===== src/rtl/mult_unit.sv =====
// mult_unit: iterative radix-2 shift-add multiplier for MULT/MULTU.
// Produces a 2*WIDTH product into HI/LO WIDTH edges after start, with a registered busy/done handshake.

module mult_unit #(
    parameter int WIDTH = 32
) (
    input  logic             clk,
    input  logic             rst_n,
    input  logic             i_start,
    input  logic             i_is_signed,
    input  logic [WIDTH-1:0] i_a,
    input  logic [WIDTH-1:0] i_b,
    output logic             o_busy,
    output logic             o_done,
    output logic [WIDTH-1:0] o_hi,
    output logic [WIDTH-1:0] o_lo
);
    localparam int CW = $clog2(WIDTH + 1);

    typedef enum logic [1:0] {S_IDLE, S_RUN, S_DONE} state_t;

    state_t             r_state;
    state_t             w_state_nxt;
    logic [CW-1:0]      r_count;
    logic [2*WIDTH-1:0] r_acc;
    logic [2*WIDTH-1:0] r_mcand;
    logic [WIDTH-1:0]   r_mplier;
    logic               r_neg;
    logic               r_busy;
    logic               r_done;
    logic [WIDTH-1:0]   r_hi;
    logic [WIDTH-1:0]   r_lo;

    logic               w_accept;
    logic               w_last;
    logic [WIDTH-1:0]   w_abs_a;
    logic [WIDTH-1:0]   w_abs_b;
    logic [2*WIDTH-1:0] w_sum;
    logic [2*WIDTH-1:0] w_result;

    // The DONE exit edge doubles as the earliest acceptance edge, so a held
    // start yields one product every WIDTH+1 cycles.
    assign w_accept = i_start && (r_state == S_IDLE || r_state == S_DONE);
    assign w_last   = (r_state == S_RUN) && (r_count == CW'(1));

    // Signed operands are reduced to magnitudes; -2^(WIDTH-1) maps onto itself as unsigned.
    assign w_abs_a  = (i_is_signed && i_a[WIDTH-1]) ? (~i_a + WIDTH'(1)) : i_a;
    assign w_abs_b  = (i_is_signed && i_b[WIDTH-1]) ? (~i_b + WIDTH'(1)) : i_b;

    assign w_sum    = r_acc + (r_mplier[0] ? r_mcand : '0);
    assign w_result = r_neg ? (~w_sum + (2*WIDTH)'(1)) : w_sum;

    always_ff @(posedge clk or negedge rst_n) begin
        if (!rst_n) begin
            r_state <= S_IDLE;
        end else begin
            // NOTE: non-blocking assignments keep every register updating from pre-edge values.
            r_state <= w_state_nxt;
        end
    end

    always_comb begin
        // NOTE: default first so no path leaves w_state_nxt unassigned (no latch).
        w_state_nxt = r_state;
        case (r_state)
            S_IDLE:  if (i_start) w_state_nxt = S_RUN;
            S_RUN:   if (w_last) w_state_nxt = S_DONE;
            S_DONE:  w_state_nxt = i_start ? S_RUN : S_IDLE;
            default: w_state_nxt = S_IDLE;
        endcase
    end

    always_ff @(posedge clk or negedge rst_n) begin
        if (!rst_n) begin
            r_count  <= '0;
            r_acc    <= '0;
            r_mcand  <= '0;
            r_mplier <= '0;
            r_neg    <= 1'b0;
            r_busy   <= 1'b0;
            r_done   <= 1'b0;
            r_hi     <= '0;
            r_lo     <= '0;
        end else begin
            r_busy <= (w_state_nxt == S_RUN);
            r_done <= (w_state_nxt == S_DONE);
            if (w_accept) begin
                r_mcand  <= {{WIDTH{1'b0}}, w_abs_a};
                r_mplier <= w_abs_b;
                r_neg    <= i_is_signed & (i_a[WIDTH-1] ^ i_b[WIDTH-1]);
                r_acc    <= '0;
                r_count  <= CW'(WIDTH);
            end else if (r_state == S_RUN) begin
                r_acc    <= w_sum;
                r_mcand  <= r_mcand << 1;
                r_mplier <= r_mplier >> 1;
                r_count  <= r_count - CW'(1);
                if (w_last) begin
                    {r_hi, r_lo} <= w_result;
                end
            end
        end
    end

    assign o_busy = r_busy;
    assign o_done = r_done;
    assign o_hi   = r_hi;
    assign o_lo   = r_lo;

endmodule


===== config.mk =====
export PLATFORM = asap7
export DESIGN_NAME = mult_unit
export DESIGN_NICKNAME = d
export VERILOG_FILES = /design/src/rtl/mult_unit.sv
export SDC_FILE = /design/constraint.sdc
export NUM_CORES = 1
export LEC_CHECK = 0
export BUFFER_PORTS_ARGS = -buffer_cell BUFx2_ASAP7_75t_R
export CORE_MARGIN = 2
export CORE_UTILIZATION = 64
export CORNER = TC
export DETAILED_ROUTE_END_ITERATION = 7
export PLACE_DENSITY = 0.91
export SLEW_MARGIN = 0
export SYNTH_ARGS = -nofsm -noshare
export SYNTH_HDL_FRONTEND = slang
export SYNTH_SLANG_ARGS = --single-unit

===== constraint.sdc =====
# times in ps, capacitances in fF
create_clock -name clk -period 2420 [get_ports clk]
set_input_delay 242 -clock clk [delete_from_list [all_inputs] [get_ports clk]]
set_output_delay 242 -clock clk [all_outputs]
set_load 2 [all_outputs]

==> flow_metrics.tcl, run 1 <==
set metrics [dict create \
    timing.reg2reg.setup_slack_ps 1267 \
    io_pins 134 \
    drt_pass1_iterations 7 \
    path_buf_inv 3 \
    yosys.area.top_type "DFFASRHQNx1" \
    root_buffer "BUFx8" \
    fillers 2658 \
    cp.arrival_ps 1227 \
    row_count 88 \
    antenna_cells 0 \
    vias_per_cell 9.71 \
    dpl_cell_area_sq_um 376 \
    internal_power_mw 0.605 \
    avgSynthCellArea_sq_um 0.130 \
    worstReg2RegEnd "o_hi[27]" \
    grt_pass1_wl_mm 14.5 \
    vias 30800 \
    layout.nets 3057 \
    synth.ff_latch_count 233 \
    die_width_microns 28.0 \
    path_depth 14 \
    fin_util 0.674 \
    p_seq_frac 0.246 \
    leakagePower_nw 280 \
    p_sw_frac 0.481 \
    grt_setup_unrepaired "false" \
    r2r_cells 14 \
    area_delta_synth_final_pct 4.00 \
    path_class "flop to flop" \
    violations "max-slew violations" \
    setup-violations-final 0 \
    clk_latency_ps 87 \
    comb_power_share 0.675 \
    period_needed_ps 1153 \
    maxSlewHeadroom -0.470 \
    finalHoldViolations 0 \
    path_cells "BUFx3, BUFx10, BUFx3, OR5x1, AO33x2, OR5x1, AO21x1, AND3x1, AO21x1, AO22x1, OR4x1, OR4x1, OR4x1, OA211x2" \
    cts_setup_buffers 0 \
    power.density_nw_per_um2 3050 \
    tns_ps 0 \
    first_global_vias 26600 \
    vdd_ir_drop_max_mv 1.10 \
    hpwlAfterDp_mm 7.48 \
    cts_buffer_depth 3 \
    drive_gt1_frac 0.330 \
    crit_family "simple AND/OR/NAND/NOR gates" \
    clock-sinks 233 \
    dieArea_sq_um 782 \
    min_to "o_lo[14]" \
    cts_tree "done" \
    cts_hold_buffers 0 \
    port_buffers 133 \
    rr_startpoint "r_mplier[0]" \
    cts-buffers-inserted 15 \
    post-synth-top-count-cell "AO21x1" \
    cp_slowest_cell "BUFx3" \
    setup.worst_path.end_class "flop" \
    gr-total-overflow 0 \
    outcome "finished with violations" \
    start_util 0.648 \
    critPathRequiredTime_ps 2494 \
    drc_errors 0 \
    critPathLaunchType "flop" \
    synth_area_sq_um 368 \
    pre_cts_ws_ps 1413 \
    htree_levels 1 \
    yosys-top-cells-count "AO21x1 (243), DFFASRHQNx1 (233), INVx1 (223), BUFx2 (219), XNOR2x2 (196)" \
    antenna_left 0 \
    synthArstFlopShare 1.00 \
    ys_types 45 \
    setup_slack_ps 1267 \
    dp.cells 3147 \
    crit_path_max_incr_delay_ps 142 \
    netlist.area_leader.share 0.240 \
    first_iter_violations 1200 \
    synthTopCellsByArea "DFFASRHQNx1 (24%), XNOR2x2 (8.6%), AO21x1 (5.8%)" \
    synth_ff_type "DFFASRHQNx1" \
    grt_max_degree 147 \
    coreArea_sq_um 567 \
    cpMostUsedCell "OR4x1" \
    drt_wl_total_mm 9.67 \
    clk_pin_slew_ps 16 \
    syn_inst 2832 \
    total_power_mw 1.16 \
    cts-resized-gates 0 \
    holdWs_ps 59.6 \
    drv_slew 91 \
    max_cap_violations 0 \
    gp_congestion 0.685 \
    finClkSkew_ps 8.96 \
    cp_max_fo 146 \
    wl_per_cell_microns 3.05 \
    hold_path_depth 1 \
    dieHeight_microns 28.0 \
    final_area_sq_um 382 \
    fmax_mhz 867 \
    final_cells 3172 \
    worstHoldStart "o_lo[14]" \
    hold_class "flop to flop" \
    worst_slew_pin_slew_ps 471 \
    p_clk_frac 0.079 \
    grtUsageTotal 0.140 \
    yosysWarnings 1 \
    period_share 0.477 \
    ys_seq_area_frac 0.240 \
    netSwitchingPower_mw 0.560 \
]
[cells in the final DEF, fill, tap and decap left out, types with 18 or more instances in the layout]
master	netlist	routed
AND2x2	84	84
AND3x1	63	63
AND4x1	51	51
AND5x1	21	21
AO211x2	32	32
AO21x1	243	242
AO221x1	18	18
AO31x2	39	39
AO32x1	98	98
AO33x2	49	49
AOI211x1	26	26
AOI21x1	77	77
BUFx2	219	133
DFFASRHQNx1	233	233
INVx1	223	221
MAJx2	52	52
NAND2x1	97	97
NAND3x1	26	26
NOR2x1	107	107
NOR3x1	26	26
OA211x2	38	38
OA21x2	96	96
OAI21x1	49	49
OAI22x1	59	59
OR2x2	134	134
OR3x1	138	138
OR4x1	103	103
OR5x1	83	83
TIEHIx1	1	233
XNOR2x2	196	196
XOR2x2	59	59
[worst max-delay path by stage]
stage	start	to	slack, ps
after floorplan	r_mplier[0]	o_hi[26]	1496
after global placement	r_mplier[0]	o_hi[27]	1439
after detailed placement	r_mplier[0]	o_hi[27]	1413
after CTS	r_mplier[0]	o_hi[27]	1403
after global routing	r_mplier[0]	o_hi[27]	1350
final	r_mplier[0]	o_hi[27]	1267
[worst reg2reg max path, stage delays in order (launching register included)]
cell	delay [ps]
DFFASRHQNx1	120
BUFx3	93
BUFx10	95
BUFx3	286
OR5x1	107
AO33x2	53
OR5x1	59
AO21x1	35
AND3x1	29
AO21x1	36
AO22x1	42
OR4x1	60
OR4x1	50
OR4x1	40
OA211x2	39
[state kept, by name (all words and copies together), names as in the netlist]
name / flops
r_acc: 64
r_state: 1
r_count: 6
o_lo: 32
r_mcand: 64
r_neg: 1
o_done: 1
o_hi: 32
r_mplier: 32
[per-layer routing]
layer | wire length [microns] | vias to the layer above | GRT usage | share of wire
M6 | 26 | 0 | 0.00155 | 0.0027
M1 | - | 10600 | - | -
M5 | 472 | 16 | 0.0398 | 0.049
M3 | 4820 | 3423 | 0.294 | 0.50
M2 | 2640 | 16400 | 0.296 | 0.27
M4 | 1720 | 416 | 0.0490 | 0.18
M7 | 0 | - | 0 | 0
[power by group through the flow]
stage	Combinational [mW]	Clock, mW	Sequential [mW]
CTS	0.771	0.0920	0.284
floorplan	0.750	0	0.212
finish	0.786	0.0921	0.287
global placement	0.757	0	0.283
detailed placement	0.768	0	0.287
global route	0.805	0.0956	0.290
[layout make-up]
cell class              count  area (sq um)  share of cell area
well taps                 176          5.13              0.0134
multi-input cells        2134           251               0.658
inverters                 223          9.78              0.0256
repair buffers            148          11.3              0.0296
clock inverters             3         0.510             0.00133
clock buffers              22          5.64              0.0148
flip-flops and latches    233          88.3               0.231
tie cells                 233          10.2              0.0267
[cell families (layout without fill, tap and decap cells)]
group / after synthesis / in the layout / synth area share
AO/OA/AOI/OAI: 892 / 892 / 0.306
XOR/XNOR: 256 / 256 / 0.112
adder cells (fa/ha/maj): 53 / 53 / 0.0191
buffers and inverters: 464 / 396 / 0.0758
flip-flops: 233 / 233 / 0.240
other: 1 / 233 / 0.000119
AND/OR/NAND/NOR: 933 / 933 / 0.247
Power figures use the tool's default switching activity.
==> run 2, diff against run 1 <==
- CORE_UTILIZATION: 64 -> 63
- PLACE_DENSITY: 0.91 -> 0.89
- clock period: 2420 -> 1075 ps (I/O delays scaled with it)
==> flow_metrics.tcl, run 2 (same netlist as run 1, synthesis figures left out) <==
set metrics [dict create \
    drt_pass1_iterations 6 \
    holdWs_ps 19.7 \
    path_cells "BUFx6f, BUFx10, BUFx3, OR5x1, AO33x2, AOI211x1, OR5x1, OR5x1, AND4x1, AO21x1, OR4x1, OR5x1, NAND3x1, OA211x2" \
    clock-sinks 233 \
    m3_usage 0.286 \
    setup-violations-final 0 \
    dieHeight_microns 28.2 \
    cpMostUsedCell "OR5x1" \
    drt_wl_total_mm 9.60 \
    critPathLaunchType "flop" \
    timing.reg2reg.setup_slack_ps 203 \
    coreArea_sq_um 572 \
    area_delta_synth_final_pct 4.05 \
    htree_levels 1 \
    dpl_cell_area_sq_um 377 \
    busiest_layer "M2" \
    period_share 0.811 \
    final_area_sq_um 382 \
    clk_pin_slew_ps 16 \
    grt_use_m4 0.0506 \
    grt_max_degree 95 \
    period_needed_ps 872 \
    finClkSkew_ps 10.5 \
    start_util 0.642 \
    dieArea_sq_um 793 \
    p_seq_frac 0.247 \
    first_iter_violations 1084 \
    cp_max_fo 92 \
    crit_family "simple AND/OR/NAND/NOR gates" \
    clk_latency_ps 88 \
    setup_slack_ps 203 \
    leakagePower_nw 280 \
    p_clk_frac 0.076 \
    antenna_cells 0 \
    power.density_nw_per_um2 6810 \
    netSwitchingPower_mw 1.26 \
    first_global_vias 26500 \
    root_buffer "BUFx8" \
    dp.cells 3151 \
    grt_pass1_wl_mm 14.4 \
    vias 30800 \
    vdd_ir_drop_max_mv 2.26 \
    finalHoldViolations 0 \
    cts_setup_buffers 0 \
    hpwlAfterDp_mm 7.40 \
    drive_gt1_frac 0.330 \
    worstReg2RegEnd "o_hi[23]" \
    io_pins 134 \
    gp_congestion 0.677 \
    reg.largest.list "r_acc (64), r_mcand (64)" \
    use_m2 0.291 \
    path_class "flop to flop" \
    outcome "complete, no violations" \
    p_sw_frac 0.483 \
    cts_buffer_depth 3 \
    wl_per_cell_microns 3.02 \
    max_cap_violations 0 \
    cts_hold_buffers 0 \
    vias_per_cell 9.71 \
    layout.nets 3061 \
    crit_path_max_incr_delay_ps 120 \
    cts_tree "done" \
    path_buf_inv 3 \
    antenna_left 0 \
    die_width_microns 28.2 \
    hold_class "input pin to async pin" \
    critPathRequiredTime_ps 1142 \
    maxSlewHeadroom 0.0205 \
    fmax_mhz 1150 \
    layout_common_cells "AO21x1 (242), DFFASRHQNx1 (233), TIEHIx1 (233)" \
    final_cells 3175 \
    comb_power_share 0.676 \
    setup.worst_path.end_class "flop" \
    cts-buffers-inserted 15 \
    cp.arrival_ps 939 \
    gr-total-overflow 0 \
    cp_slowest_cell "DFFASRHQNx1" \
    tns_ps 0 \
    total_power_mw 2.61 \
    rr_startpoint "r_mplier[0]" \
    grtUsageTotal 0.138 \
    port_buffers 133 \
    fin_util 0.668 \
    internal_power_mw 1.35 \
    worst_slew_pin_slew_ps 313 \
    layout_commonest_cell "AO21x1" \
    grt_setup_unrepaired "false" \
    r2r_cells 14 \
    pre_cts_ws_ps 259 \
    drc_errors 0 \
    row_count 88 \
    drv_slew 0 \
    cts-resized-gates 0 \
]
==> run 2: final cells by class <==
cell class | instances | area, sq um
clock buffer | 19 | 5.10
clock inverter | 5 | 0.671
fill | 2667 | 190
inverter | 223 | 9.78
multi-input combinational | 2134 | 251
sequential | 233 | 88.3
tap | 176 | 5.13
tie | 233 | 10.2
timing repair buffer | 152 | 11.9
==> run 2: how the worst max path moves through the flow <==
| stage | startpoint | to | slack [ps] | depth (start not counted) |
|---|---|---|---|---|
| after floorplan | r_mplier[0] | o_hi[26] | 151 | 23 |
| after global placement | r_mplier[0] | o_hi[23] | 256 | 14 |
| after detailed placement | r_mplier[0] | o_hi[23] | 259 | 14 |
| after CTS | r_mplier[0] | o_hi[23] | 252 | 14 |
| after global routing | r_mplier[0] | o_hi[23] | 193 | 14 |
| final | r_mplier[0] | o_hi[23] | 203 | 14 |
==> run 2: power groups by stage <==
stage,Combinational (mW),Sequential [mW],Clock (mW)
after floorplan,1.69,0.478,0
after global placement,1.70,0.636,0
after detailed placement,1.73,0.645,0
after CTS,1.74,0.639,0.198
after global routing,1.81,0.653,0.205
final,1.76,0.645,0.198
==> run 2: per-layer routing <==
layer  wire length, microns  vias to the layer above
M1                        -                    10600
M2                     2650                    16300
M3                     4740                     3463
M4                     1700                      432
M5                      504                       10
M6                        7                        0
M7                        0                        -
